===== config.mk =====
export PLATFORM = asap7
export DESIGN_NAME = alu_arbiter_flat
export DESIGN_NICKNAME = d
export VERILOG_FILES = /design/src/rtl/alu_arbiter_if.sv /design/src/rtl/alu_arbiter.sv /design/src/flat_wrapper.sv
export SDC_FILE = /design/constraint.sdc
export NUM_CORES = 1
export LEC_CHECK = 0
export ABC_AREA = 1
export BUFFER_PORTS_ARGS = -buffer_cell BUFx2_ASAP7_75t_R
export CORE_MARGIN = 3
export CORE_UTILIZATION = 49
export CORNER = TC
export CTS_CLUSTER_SIZE = 24
export DETAILED_ROUTE_END_ITERATION = 8
export GPL_TIMING_DRIVEN = 0
export PLACE_DENSITY = 0.89
export SLEW_MARGIN = 20
export SYNTH_ARGS = -nofsm -noshare
export SYNTH_HDL_FRONTEND = slang
export SYNTH_SLANG_ARGS = --single-unit

===== constraint.sdc =====
# times in ps, capacitances in fF
create_clock -name clk -period 280 [get_ports clk]
set_clock_uncertainty 5 [all_clocks]
set_input_delay 56 -clock clk [delete_from_list [all_inputs] [get_ports clk]]
set_output_delay 56 -clock clk [all_outputs]
set_load 2 [all_outputs]

===== src/rtl/alu_arbiter_if.sv =====
// ----------------------------------------------------------------------------
// alu_arbiter_if
//
// Purpose: one requester's connection to alu_arbiter. It carries the
// operation handshake (valid/ready plus operands) and the result strobe that
// comes back to that requester. Each requester gets its own instance.
//
// Signals:
//   valid       requester presents an operation
//   ready       arbiter accepted the operation this cycle
//   a, b        32-bit operands
//   ctrl        3-bit ALU control code
//   rsp_valid   one-cycle result strobe back to this requester
//   rsp_result  captured ALU result (held between responses)
//   rsp_zero    captured ALU zero flag (held between responses)
//
// Modports:
//   master  requester side (drives valid/a/b/ctrl)
//   slave   arbiter side (drives ready and the response signals)
// ----------------------------------------------------------------------------
interface alu_arbiter_if;
    logic        valid;
    logic        ready;
    logic [31:0] a;
    logic [31:0] b;
    logic [2:0]  ctrl;
    logic        rsp_valid;
    logic [31:0] rsp_result;
    logic        rsp_zero;

    modport master (
        output valid,
        output a,
        output b,
        output ctrl,
        input  ready,
        input  rsp_valid,
        input  rsp_result,
        input  rsp_zero
    );

    modport slave (
        input  valid,
        input  a,
        input  b,
        input  ctrl,
        output ready,
        output rsp_valid,
        output rsp_result,
        output rsp_zero
    );
endinterface


===== src/rtl/alu_arbiter.sv =====
// ----------------------------------------------------------------------------
// alu_arbiter
//
// Purpose: shares one combinational ALU between two requesters. An operation
// is accepted in IDLE, its operands are registered and presented to the ALU
// in EXEC, where the ALU output is captured, and the result is strobed back to
// the owning requester in RESP. Fixed latency of two cycles from accept to
// response; at most one operation every three cycles.
//
// Ports:
//   clk         rising-edge clock
//   reset       synchronous active-high reset
//   req0, req1  requester buses (alu_arbiter_if.slave)
//   alu_a       operand A to the shared ALU (from operand register)
//   alu_b       operand B to the shared ALU (from operand register)
//   alu_ctrl    control code to the shared ALU (from operand register)
//   alu_result  combinational ALU result
//   alu_zero    combinational ALU zero flag
//   ops_done    16-bit count of completed operations, wraps silently
//
// Configuration:
//   ALU_ARB_RR_EN  when defined, a both-valid tie goes to the requester that
//                  did not win last (round-robin). When undefined, port 0
//                  always wins a tie and no last-grant state exists.
// ----------------------------------------------------------------------------
module alu_arbiter (
    input  logic         clk,
    input  logic         reset,
    alu_arbiter_if.slave req0,
    alu_arbiter_if.slave req1,
    output logic [31:0]  alu_a,
    output logic [31:0]  alu_b,
    output logic [2:0]   alu_ctrl,
    input  logic [31:0]  alu_result,
    input  logic         alu_zero,
    output logic [15:0]  ops_done
);

    localparam logic [1:0] IDLE = 2'd0;
    localparam logic [1:0] EXEC = 2'd1;
    localparam logic [1:0] RESP = 2'd2;

    logic [1:0]  state;
    logic [31:0] op_a;
    logic [31:0] op_b;
    logic [2:0]  op_ctrl;
    logic        owner;
    logic [31:0] res_q;
    logic        zero_q;
    logic [15:0] ops_count;
    logic        grant0;
    logic        grant1;
    logic        prefer0;

`ifdef ALU_ARB_RR_EN
    // last_grant = 1 means port 1 won most recently, so port 0 is favoured
    // on the next tie. Reset value 1 makes port 0 win the first tie.
    logic last_grant;

    assign prefer0 = last_grant;

    always_ff @(posedge clk) begin
        if (reset) begin
            last_grant <= 1'b1;
        end else if (state == RESP) begin
            last_grant <= owner;
        end
    end
`else
    assign prefer0 = 1'b1;
`endif

    // Grant is only possible in IDLE; a tie is resolved by prefer0. A
    // withdrawn request simply stops participating, nothing is remembered.
    always_comb begin
        grant0 = 1'b0;
        grant1 = 1'b0;
        if (state == IDLE) begin
            if (req0.valid && (!req1.valid || prefer0)) begin
                grant0 = 1'b1;
            end else if (req1.valid) begin
                grant1 = 1'b1;
            end
        end
    end

    assign req0.ready = grant0;
    assign req1.ready = grant1;

    // Main sequencer: accept and register operands, capture ALU output, then
    // count the completed operation. A reset anywhere aborts the operation.
    always_ff @(posedge clk) begin
        if (reset) begin
            state     <= IDLE;
            op_a      <= 32'd0;
            op_b      <= 32'd0;
            op_ctrl   <= 3'd0;
            owner     <= 1'b0;
            res_q     <= 32'd0;
            zero_q    <= 1'b0;
            ops_count <= 16'd0;
        end else begin
            case (state)
                IDLE: begin
                    if (grant0 || grant1) begin
                        op_a    <= grant1 ? req1.a    : req0.a;
                        op_b    <= grant1 ? req1.b    : req0.b;
                        op_ctrl <= grant1 ? req1.ctrl : req0.ctrl;
                        owner   <= grant1;
                        state   <= EXEC;
                    end
                end
                EXEC: begin
                    res_q  <= alu_result;
                    zero_q <= alu_zero;
                    state  <= RESP;
                end
                RESP: begin
                    ops_count <= ops_count + 16'd1;
                    state     <= IDLE;
                end
                default: begin
                    state <= IDLE;
                end
            endcase
        end
    end

    // The ALU only ever sees registered operands, never the requester inputs.
    assign alu_a    = op_a;
    assign alu_b    = op_b;
    assign alu_ctrl = op_ctrl;

    assign req0.rsp_valid  = (state == RESP) && !owner;
    assign req1.rsp_valid  = (state == RESP) && owner;
    assign req0.rsp_result = res_q;
    assign req1.rsp_result = res_q;
    assign req0.rsp_zero   = zero_q;
    assign req1.rsp_zero   = zero_q;

    assign ops_done = ops_count;

endmodule


===== src/flat_wrapper.sv =====
// flat-port wrapper written by rule: the top's interface ports become plain ports
module alu_arbiter_flat 
  (clk, reset, alu_a, alu_b, alu_ctrl, alu_result, alu_zero, ops_done, req0_valid, req0_a, req0_b, req0_ctrl, req0_ready, req0_rsp_valid, req0_rsp_result, req0_rsp_zero, req1_valid, req1_a, req1_b, req1_ctrl, req1_ready, req1_rsp_valid, req1_rsp_result, req1_rsp_zero);
  alu_arbiter_if req0_i ();
  alu_arbiter_if req1_i ();
  input  logic clk;
  input  logic reset;
  output logic [31:0] alu_a;
  output logic [31:0] alu_b;
  output logic [2:0] alu_ctrl;
  input  logic [31:0] alu_result;
  input  logic alu_zero;
  output logic [15:0] ops_done;
  input wire logic [$bits(req0_i.valid)-1:0] req0_valid;
  input wire logic [$bits(req0_i.a)-1:0] req0_a;
  input wire logic [$bits(req0_i.b)-1:0] req0_b;
  input wire logic [$bits(req0_i.ctrl)-1:0] req0_ctrl;
  output wire logic [$bits(req0_i.ready)-1:0] req0_ready;
  output wire logic [$bits(req0_i.rsp_valid)-1:0] req0_rsp_valid;
  output wire logic [$bits(req0_i.rsp_result)-1:0] req0_rsp_result;
  output wire logic [$bits(req0_i.rsp_zero)-1:0] req0_rsp_zero;
  input wire logic [$bits(req1_i.valid)-1:0] req1_valid;
  input wire logic [$bits(req1_i.a)-1:0] req1_a;
  input wire logic [$bits(req1_i.b)-1:0] req1_b;
  input wire logic [$bits(req1_i.ctrl)-1:0] req1_ctrl;
  output wire logic [$bits(req1_i.ready)-1:0] req1_ready;
  output wire logic [$bits(req1_i.rsp_valid)-1:0] req1_rsp_valid;
  output wire logic [$bits(req1_i.rsp_result)-1:0] req1_rsp_result;
  output wire logic [$bits(req1_i.rsp_zero)-1:0] req1_rsp_zero;
  assign req0_i.valid = req0_valid;
  assign req0_i.a = req0_a;
  assign req0_i.b = req0_b;
  assign req0_i.ctrl = req0_ctrl;
  assign req0_ready = req0_i.ready;
  assign req0_rsp_valid = req0_i.rsp_valid;
  assign req0_rsp_result = req0_i.rsp_result;
  assign req0_rsp_zero = req0_i.rsp_zero;
  assign req1_i.valid = req1_valid;
  assign req1_i.a = req1_a;
  assign req1_i.b = req1_b;
  assign req1_i.ctrl = req1_ctrl;
  assign req1_ready = req1_i.ready;
  assign req1_rsp_valid = req1_i.rsp_valid;
  assign req1_rsp_result = req1_i.rsp_result;
  assign req1_rsp_zero = req1_i.rsp_zero;
  alu_arbiter u_core (.clk(clk), .reset(reset), .req0(req0_i), .req1(req1_i), .alu_a(alu_a), .alu_b(alu_b), .alu_ctrl(alu_ctrl), .alu_result(alu_result), .alu_zero(alu_zero), .ops_done(ops_done));
endmodule

==> impl.org, run 1 <==
** Floorplan
- Core Box Area :: 179 um2
- I/O pins :: 324
- The initial utilization of the core area, before any placement, comes to 0.505.
- Die Span Y :: 19.6 um
- Die Area :: 383 um2
- Num rows :: 49
- Die Span X :: 19.6 um

** Global routing
- The number of global-route vias before repair came to 8587.
- The first global-routing pass estimated 5.10 mm of wire.
- Overflow after GRT :: 0
- Maximum number of pins on one net before global-route repair :: 17
- In the global route stage, overall resource usage came out at 0.107.

** Yosys
- The average instance in the mapped netlist occupies 0.120 um2.
- In this run the cell area of the synthesized design comes to 90.2 um2.
- For this run, the number of Yosys warnings is 1.
- Flip-flop cell with the highest count after synthesis :: DFFHQNx1_ASAP7_75t_R
- Share of synthesized area occupied by flip-flops and latches :: 0.385
- When the netlist entered floorplanning its net count stood at 923.
- Counting flops with an async set or reset pin after synthesis yields a share of 0.
- In this run, distinct cell masters in the synthesized netlist total 22.
- After synthesis the netlist holds a flip-flop and latch count of 119.
- The cell count after synthesis came out at 752.

** Clock tree
- TritonCTS sink count :: 119
- After clock tree synthesis, the clock-pin slew on the worst setup and hold paths is 15 ps.
- The H-tree generated during clock tree synthesis spans 4 levels.
- Deepest clock path buffer count :: 2
- Latest clock arrival within the worst-skew pair :: 82 ps
- TritonCTS built the clock tree.
- In this run, CTS created clock tree buffers numbering 17.
- Root buffer selected by CTS :: BUFx4_ASAP7_75t_R

** Placement
- Post-DP Area :: 117 um2
- At the placement stage, the worst setup path has a slack of -37.9 ps.
- Including well taps, the total number of placed cells is 1172.
- Input and output buffers added on the ports amount to 322.
- Detailed placement finished with a half-perimeter wire length of 2.56 mm.
- Final GP Congestion :: 0.581

** Timing
- The worst path in the final design needs a cycle of 288 ps, including I/O delays and setup.
- In this run the tightest slew margin relative to its limit is 0.777.
- Of the available clock period, the critical path in the final layout requires 1.03.
- Static timing analysis puts the maximum clock frequency at 3.47 GHz.
- After layout, the worst setup slack is -8.18 ps.
- The final max-slew violation count came to 0.
- Setup repair after global routing could not meet its margin everywhere.
- Setup violation total in the final timing report :: 29
- Worst Max-Slew Pin Slew :: 71.3 ps
- Hold Fails Final Rpt :: 0

** Cells and area
- N_diodes :: 0
- Relative to the synthesized area, the layout overhead comes to 49.9%.
- Final-layout fill cell count :: 732
- Share of final-layout standard cells stronger than drive strength 1 :: 0.520
- Most frequent cells in the layout :: BUFx2_ASAP7_75t_R (550), OAI21x1_ASAP7_75t_R (140), INVx1_ASAP7_75t_R (125)
- The finished cells cover 135 um2.
- Leaving out fill and tap cells, the most frequent cell in the layout is BUFx2_ASAP7_75t_R.
- Number of nets in the layout :: 1440
- The finished layout holds 1378 standard cells, fillers aside.

** Run status
- Status :: finished with violations
- The final reports fail on negative setup slack.

** Routing
- Summed over all layers, the routed wires come to 3.51 mm.
- For this block, the via count after detailed routing is 8887.
- After detailed routing, the number of remaining DRC violations is 0.
- Via count normalized by instance count :: 6.45
- After detailed routing, the average wire length per cell comes to 2.55 um.
- In this run the remaining antenna-violating nets after routing total 0.
- The first TritonRoute pass finished after 4 iterations.
- Starting DRT DRC Count :: 172

** Worst setup path
- The cell family contributing the most delay on the critical path is buffers and inverters.
- The critical path in this run is classified as flop to flop.
- STA classifies the critical path endpoint as a flop.
- Number of buffer and inverter instances along the worst setup path :: 5
- STA classifies the critical path startpoint as a flop.
- In this run the worst path has a maximum fanout of 15.
- STA puts the critical path data arrival time at 358 ps.
- The worst register-to-register path has a setup slack of -8 ps.
- Worst stage delay on the critical path :: 55 ps
- The signal on the critical path passes through AND4x1 -> BUFx6f -> BUFx3 -> INVx2 -> BUFx4f -> BUFx4f -> NOR2x1 -> OAI21x1.
- Slowest CP cell :: DFFHQNx1_ASAP7_75t_R
- Startpoint of the worst-slack reg-to-reg timing path :: u_core.state[0]
- Capture point of the worst reg-to-reg path :: u_core.alu_b[14]
- Dominant cell type by count on the critical path :: BUFx4f_ASAP7_75t_R
- Worst endpoint required time :: 350 ps
- Number of cells on the worst reg-to-reg path :: 8

** Power and ir drop
- In this run the power density over the cells is 11600 nW/um2.
- Peak ir drop on the vdd network :: 4.83 mV
- Reported leakage power :: 125 nW

** Hold path
- Worst hold path stage count :: 4
- In this run the most critical hold path is launched from req1_b[25].
- Worst-case hold path end point :: u_core.alu_b[25]
- Type of the worst min-delay path :: primary input to flop

** Run
- Max_cap viols :: 0
## repair_timing
action / in CTS / in global routing
hold endpoints to repair: 94 / 5
gates resized for setup: 18 / 4
endpoints found under the setup margin: 4 / 74
pin swaps: 2 / 2
setup buffers: 7 / 5
hold buffers: 160 / 5
## state kept, by name, indices dropped and copies added, names as in the netlist
signal	count
u_core.owner	1
u_core.alu_a	32
u_core.ops_done	16
u_core.alu_ctrl	3
u_core.req0.rsp_zero	1
u_core.state	2
u_core.alu_b	32
u_core.req0.rsp_result	32
## synthesized netlist by cell type, drive strengths merged (3+ instances only)
| library cell | number | area share |
|---|---|---|
| AOI21 | 4 | 0.0052 |
| NOR3 | 3 | 0.0053 |
| DFFHQN | 119 | 0.38 |
| OR3 | 67 | 0.065 |
| BUF | 83 | 0.076 |
| NOR2 | 95 | 0.092 |
| NAND3 | 6 | 0.011 |
| AND2 | 10 | 0.0097 |
| OA21 | 4 | 0.0045 |
| AO21 | 3 | 0.0029 |
| INV | 127 | 0.062 |
| OAI21 | 140 | 0.18 |
| OA211 | 35 | 0.045 |
| AND3 | 4 | 0.0039 |
| NAND2 | 49 | 0.048 |
## metrics by stage
| stage | utilization | setup TNS (ps) | power (mW) | hold slack (ps) |
|---|---|---|---|---|
| 6_report | 0.757 | -61.2 | 1.56 | 7.13 |
| 5_1_grt | 0.757 | -448 | 1.60 | 2.22 |
| 4_1_cts | 0.752 | -19.8 | 1.55 | 0.378 |
| 3_5_place_dp | 0.652 | -57.7 | 0.974 | 53.2 |
| 3_3_place_gp | 0.652 | -36.2 | 0.970 | 52.1 |
| 2_1_floorplan | - | 0 | 0.830 | 50.6 |
## where the power goes
part | leakage [nW] | internal, mW | total, mW | switching, mW
combinational | 91.1 | 0.200 | 0.419 | 0.219
clock | 7.07 | 0.333 | 0.545 | 0.212
sequential | 26.7 | 0.570 | 0.598 | 0.0281
## cell families after synthesis
family	share of synthesized area
AOI/OAI and AO/OA	0.241
buffers and inverters	0.137
DFF	0.385
and+or+nand+nor	0.237
## worst min-delay path: cells and delay by family
kind | cells | cell delay, ps
AOI/OAI and AO/OA | 1 | 9
buffers and inverters | 2 | 32
and+or+nand+nor | 1 | 11
## worst max-delay path by stage
stage                         start               end  slack [ps]  cells after the start
floorplan           u_core.state[1]  u_core.alu_b[11]          25                      8
global placement         req0_valid        req1_ready         -36                      7
detailed placement       req0_valid        req1_ready         -38                      7
CTS                 u_core.state[1]        req1_ready          -8                      4
global route        u_core.state[1]        req1_ready         -19                      4
finish              u_core.state[0]  u_core.alu_b[14]          -8                      8
## cell type report
type,instances,area [um2],share of cell area
Inverter,127,5.60,0.0414
Clock buffer,25,4.56,0.0338
Timing Repair Buffer,499,36.7,0.271
Clock inverter,5,0.394,0.00291
Multi-Input combinational cell,423,43.3,0.320
Buffer,82,7.10,0.0525
Tap cell,98,2.86,0.0211
Sequential cell,119,34.7,0.257
## per-layer routing
metal | global-route usage | vias up | wire length (um)
M7 | 0 | - | 0
M6 | 0 | 2 | 0
M5 | 0.0435 | 2 | 248
M4 | 0.0952 | 167 | 712
M3 | 0.198 | 784 | 1480
M2 | 0.195 | 4535 | 1060
M1 | - | 3397 | -
Note: power is estimated with default switching activity, not from simulation.
==> run 2, diff against run 1 <==
Settings changed: CORE_UTILIZATION 49 to 35, PLACE_DENSITY 0.89 to 0.7.
Clock period 280 ps to 370 ps, I/O delays scaled along.
==> impl.org, run 2 (same netlist as run 1, synthesis figures left out) <==
** Cells and area
- Final core occ :: 0.493 (-0.263)
- The final-stage net count was 1264 (-12%).
- Most frequent cells in the layout :: BUFx2_ASAP7_75t_R (391), OAI21x1_ASAP7_75t_R (140), INVx1_ASAP7_75t_R (126)
- Leaving out fill and tap cells, the most frequent cell in the layout is BUFx2_ASAP7_75t_R.
- The area of all placed cells without fillers was 123 um2 (-8.6%).
- The total of fill cells in the finished design was 1392 (+90%).
- The count of inserted antenna diode cells was 0 (unchanged).
- The fraction of final layout cells with drive strength greater than 1 came to 0.440 (-0.0792).
- Relative to the synthesized area, the layout overhead comes to 36.9%.

** Hold path
- Type of the worst min-delay path :: primary input to flop

** Global routing
- Global-route wire length before repair :: 4.42 mm (-13%)
- The total routing usage reported by global routing is 0.0749 (-0.0324).
- Number of global-route vias before repair :: 7244 (-16%)
- The remaining global-route overflow came to 0 (unchanged).
- The pin count of the biggest net entering global routing came to 26 (+9).

** Routing
- Via count normalized by instance count :: 6.16 (-4.5%)
- DR WL/cell :: 2.53 um (-0.51%)
- Final routed wirelength across all metal layers :: 3.10 mm (-12%)
- DRC violations left :: 0 (unchanged)
- Routed length on M2 :: 1.03 mm (-2.6%)
- The post-route antenna net violation count is 0 (unchanged).
- The total M4 wirelength after detailed routing was 775 um (+8.8%).
- The detailed router's first-iteration violation count came to 101 (-41%).
- The number of detailed-route iterations in the first pass was 4 (unchanged).
- DR WL M3 :: 1.06 mm (-28%)
- The number of vias in the routed layout was 7526 (-15%).

** Timing
- Worst-case headroom to the max-slew limit :: 0.680 (-0.0967)
- Timing-limited maximum frequency :: 2.90 GHz
- Setup repair after global routing left no endpoint under its margin.
- The number of failing setup endpoints in the final timing report is 0 (-100%).
- Worst Max-Slew Pin Slew :: 102 ps (+30.9 ps)
- Pins Over Slew Limit :: 0 (unchanged)
- Final worst path period need :: 344 ps
- The aggregate negative setup slack is 0 ps (+61.2 ps).
- The number of failing hold endpoints at the final stage came to 0 (unchanged).
- Final Cycle Share :: 0.930

** Worst setup path
- The worst path buffer plus inverter count came to 2 (-3).
- R2R Setup Slk :: 75 ps (+83 ps)
- Cell family contributing the most delay on the critical path :: buffers and inverters
- Nature of the critical path startpoint :: flop
- Crit path arrival time :: 265 ps (-93 ps)
- The required arrival time at the worst endpoint was 291 ps (-59 ps).
- The critical path is of the flop to output pin type.
- Crit end category :: output pin
- The signal on the critical path passes through AND4x1 -> BUFx3 -> BUFx2.
- On the critical path, the stage with the largest delay is an instance of DFFHQNx1_ASAP7_75t_R.
- Worst stage delay on the critical path :: 55 ps (about the same)
- The maximum fanout along the worst path was 25 (+10).

** Floorplan
- Die Span X :: 22.1 um (+13%)
- Die Span Y :: 22.1 um (+13%)
- I/O pins :: 324 (unchanged)
- The starting utilization of the core area came to 0.360 (-0.145).
- Num rows :: 58 (+18%)
- Core Box Area :: 250 um2 (+40%)
- The area enclosed by the die boundary came to 486 um2 (+27%).

** Clock tree
- TritonCTS sink count :: 119 (unchanged)
- TritonCTS built the clock tree.
- Clock transition at the register clock pins on the worst setup and hold paths after CTS :: 16 ps (+2 ps)
- The maximum clock insertion buffer count was 2 (unchanged).
- Number of gates resized after CTS :: 0 (-18)
- Latest clock arrival within the worst-skew pair :: 84 ps (about the same)
- Number of buffers inserted during clock tree synthesis :: 17 (unchanged)
- The cell sitting at the root of the clock tree is a BUFx4_ASAP7_75t_R.
- Number of H-tree levels :: 4 (unchanged)

** Run
- Max_cap viols :: 0 (unchanged)

** Run status
- The flow ran to the end, and the final reports show no timing, DRC or antenna violations.

** Placement
- Buffers on Ports :: 322 (unchanged)
- Final GP Congestion :: 0.562 (-3.3%)
- Post-DP Area :: 117 um2 (+0.45%)
- The estimated wirelength of the detail-placed design is 2.66 mm (+3.9%).

** Power and ir drop
- Peak ir drop on the vdd network :: 3.59 mV (-26%)
- The static leakage came to 112 nW (-10%).
- The power density over the cells is 9950 nW/um2 (-14%).
[run 2: cell count changes in the layout (fill, tap and decap cells not counted), moves of 2 or more]
cell	previous run	this run
BUFx24_ASAP7_75t_R	0	4
BUFx2_ASAP7_75t_R	550	391
BUFx3_ASAP7_75t_R	20	11
NAND2x1_ASAP7_75t_R	47	49
BUFx4f_ASAP7_75t_R	10	1
BUFx10_ASAP7_75t_R	19	17
NAND2x2_ASAP7_75t_R	2	0
BUFx6f_ASAP7_75t_R	2	0
INVx5_ASAP7_75t_R	1	3
[run 2: power breakdown]
group / total (mW) / switching (mW) / internal (mW)
sequential: 0.450 / 0.0196 / 0.431
combinational: 0.273 / 0.148 / 0.124
clock: 0.505 / 0.182 / 0.323
total: 1.23 / 0.350 / 0.877
[run 2: timing repair]
item | 4_1_cts | 5_1_grt
hold buffers | 0 | 0
setup endpoints to repair | 1 | 0
endpoints found under the hold margin | 0 | 0
setup buffers | 2 | 0
[run 2: final cells by class]
| cell class | count | area [um2] | area share |
|---|---|---|---|
| plain buffers | 81 | 6.65 | 0.0538 |
| clock buffers | 23 | 5.39 | 0.0437 |
| clock inverters | 9 | 1.04 | 0.00838 |
| inverters | 127 | 5.57 | 0.0451 |
| multi-input cells | 423 | 43.1 | 0.349 |
| flip-flops and latches | 119 | 34.7 | 0.281 |
| well taps | 116 | 3.38 | 0.0274 |
| repair buffers | 324 | 23.6 | 0.192 |
[run 2: metrics by stage]
stage	worst slack [ps]	hold WS (ps)	power (mW)	std cells
floorplan	84.7	50.6	0.628	752
global placement	13.9	52.0	0.737	1190
detailed placement	14.9	53.4	0.738	1190
CTS	21.4	3.75	1.24	1222
global route	13.0	0.715	1.27	1222
finish	25.7	6.68	1.23	1222
[run 2: worst register-to-register path, delay by kind of cell, from the launching register on]
family	cells	stage delay [ps]
AO/OA/AOI/OAI	1	11
buffers and inverters	4	160
flip-flops	1	55
AND/OR/NAND/NOR	2	56
[run 2: path summary, 6_finish.rpt]
path                             from  cells after the start                   to
hold / removal              req1_b[7]                      3      u_core.alu_b[7]
setup reg to reg      u_core.state[0]                      7      u_core.alu_a[1]
hold reg to reg   u_core.ops_done[11]                      1  u_core.ops_done[11]
setup / recovery      u_core.state[0]                      3           req1_ready
[run 2: layer usage]
metal,global-route usage,share of wire,up-vias
M4,0.0946,0.25,137
M5,0.0313,0.070,2
M6,0,0.00097,0
M3,0.112,0.34,558
M7,0,0,-
M2,0.141,0.33,3782
M1,-,-,3047
==> run 3, diff against run 2 <==
Settings changed: CORE_MARGIN 3 to not set.
==> impl.org, run 3 (same netlist as run 1, synthesis figures left out) <==
** Run status
- The flow ran to the end, and the final reports show no timing, DRC or antenna violations.

** Cells and area
- The fraction of final layout cells with drive strength greater than 1 is 0.440 (-0.000506).
- The library cells used most frequently in the layout, excluding fill and tap cells, are BUFx2_ASAP7_75t_R (390), OAI21x1_ASAP7_75t_R (140), INVx1_ASAP7_75t_R (126).
- Post-route insts no fill :: 1223 (+0.082%)
- The area of all placed cells without fillers was 124 um2 (+0.37%).
- Relative to the synthesized area, the layout overhead comes to 37.4%.
- Number of nets in the layout :: 1263 (-0.079%)
- Final-layout fill cell count :: 1367 (-1.8%)
- The library cell used most frequently in the layout, excluding fill and tap cells, is BUFx2_ASAP7_75t_R.
- N_diodes :: 0 (unchanged)

** Timing
- The aggregate negative setup slack came to 0 ps (unchanged).
- The highest attainable clock frequency was 2.84 GHz (-2.4%).
- The relative max-transition margin is 0.776 (+0.0953).
- The transition time of the tightest slew-check pin is 71.8 ps (-30.5 ps).
- The post-route fraction of the period consumed by the critical path was 0.953 (+0.0227).
- Pins Over Slew Limit :: 0 (unchanged)
- Final-layout worst hold slack :: 6.23 ps (-0.458 ps)
- Setup repair after global routing missed its margin :: no
- The number of failing hold endpoints at the final stage is 0 (unchanged).
- Setup violation total in the final timing report :: 0 (unchanged)
- Final worst path period need :: 353 ps (+8.39 ps)

** Power and ir drop
- The sum of internal, switching and leakage power came to 1.25 mW (+2.2%).
- Internal portion of total power :: 0.909 mW (+3.6%)
- Sequential Power Share :: 0.359 (-0.008)
- Power spent charging and discharging nets :: 0.346 mW (-1.3%)
- The power density over the cells was 10100 nW/um2 (+1.8%).
- Combinational share of power :: 0.213 (-0.009)
- The switching fraction of total power was 0.276 (-0.00988).
- The static leakage is 113 nW (+0.61%).
- Peak ir drop on the vdd network :: 3.55 mV (-1.1%)
- Proportion of power drawn by the clock network :: 0.428 (+0.017)

** Worst setup path
- Slowest CP cell :: DFFHQNx1_ASAP7_75t_R
- Critical Path, Cell by Cell :: AND4x1 -> BUFx4f -> BUFx2
- The worst setup path is captured at an output pin.
- In this run the worst setup path begins at u_core.state[0].
- The required arrival time at the worst endpoint was 291 ps (about the same).
- Type of the worst setup path :: flop to output pin
- Crit path arrival time :: 274 ps (+8 ps)
- In this run the critical register-to-register path is launched from u_core.state[0].
- The maximum fanout along the worst path came to 25 (unchanged).
- STA classifies the critical path startpoint as a flop.
- Worst stage delay on the critical path :: 69 ps (+14 ps)

** Floorplan
- Die Span X :: 18.1 um (-18%)
- The starting utilization of the core area is 0.354 (-0.00611).
- Num rows :: 59 (+1.7%)
- Core Box Area :: 255 um2 (+1.7%)
- The I/O pin count came to 324 (unchanged).
- Die Area :: 326 um2 (-33%)
- The y dimension of the die was 18.1 um (-18%).

** Global routing
- Global-route wire length before repair :: 3.72 mm (-16%)
- Combined global-route utilization of all metal layers :: 0.0894 (+0.0145)
- Number of global-route vias before repair :: 7382 (+1.9%)
- Maximum number of pins on one net before global-route repair :: 26 (unchanged)
- The remaining global-route overflow came to 0 (unchanged).

** Clock tree
- Root buffer selected by CTS :: BUFx4_ASAP7_75t_R
- Number of H-tree levels :: 4 (unchanged)
- The total clock buffers created by CTS came to 17 (unchanged).
- The count of clock tree sinks is 119 (unchanged).
- TritonCTS built the clock tree.
- The source-to-sink clock delay at the later pin of the worst-skew pair is 83 ps (about the same).
- The maximum clock insertion buffer count was 2 (unchanged).
- The CTS clock-pin slew for the worst setup and hold paths came to 17 ps (about the same).

** Routing
- Via count normalized by instance count :: 6.14 (-0.35%)
- The number of vias in the routed layout is 7506 (-0.27%).
- The number of detailed-route iterations in the first pass was 3 (-1).
- The post-route antenna net violation count is 0 (unchanged).
- The final wirelength was 2.42 mm (-22%).
- DRC violations left :: 0 (unchanged)
- The routed length per placed instance was 1.98 um (-22%).
- The detailed router's first-iteration violation count was 74 (-27%).

** Placement
- Final GP Congestion :: 0.546 (-2.9%)
- Post-Place Cells :: 1192 (+0.17%)
- The post-place instance area was 117 um2 (about the same).
- Buffers on Ports :: 322 (unchanged)
- The estimated wirelength of the detail-placed design is 1.97 mm (-26%).

** Run
- The number of violations of the max-capacitance limit was 0 (unchanged).

** Hold path
- The worst hold path begins at req1_b[30].
- Type of the worst min-delay path :: primary input to flop
[run 3: layout make-up]
class | instances | area, um2 | share of cell area
clock buffers | 25 | 5.99 | 0.0484
inverters | 127 | 5.57 | 0.0449
flip-flops and latches | 119 | 34.7 | 0.280
plain buffers | 81 | 6.68 | 0.0539
multi-input cells | 423 | 43.1 | 0.348
repair buffers | 323 | 23.6 | 0.190
clock inverters | 7 | 0.889 | 0.00718
well taps | 118 | 3.44 | 0.0278
[run 3: path summary, 6_finish.rpt]
path                               to  slack [ps]  cells past startpoint
setup / recovery           req1_ready          17                      3
hold / removal       u_core.alu_b[30]           6                      3
setup reg to reg      u_core.alu_a[1]          76                      7
hold reg to reg   u_core.ops_done[11]          53                      1
[run 3: what timing repair did]
action,4_1_cts,5_1_grt
cloned,0,0
endpoints found under the setup margin,1,1
hold buffers,0,0
setup buffers,1,0
resized for setup,0,2
[run 3: per-stage QoR]
stage                     worst slack [ps]   util
after floorplan                       84.7      -
after global placement                10.7  0.460
after detailed placement              12.1  0.460
after CTS                             3.97  0.487
after global routing                  2.60  0.487
final                                 17.3  0.487
[run 3: worst max-delay path: cells and delay by family, from the launching register on]
family                 cells  cell delay, ps
and+or+nand+nor            1              39
buffers and inverters      2              78
DFF                        1              69
[run 3: power by group through the flow]
stage	clock [mW]	sequential, mW	combinational, mW
5_1_grt	0.557	0.452	0.282
3_3_place_gp	0	0.462	0.270
6_report	0.537	0.451	0.268
4_1_cts	0.543	0.451	0.271
3_5_place_dp	0	0.463	0.270
2_1_floorplan	0	0.460	0.169
[run 3: layer usage]
metal | routed length (um) | track usage | part of all wire
M7 | 0 | 0 | 0
M6 | 0 | 0 | 0
M5 | 121 | 0.0286 | 0.050
M4 | 434 | 0.0721 | 0.18
M3 | 984 | 0.155 | 0.41
M2 | 879 | 0.190 | 0.36
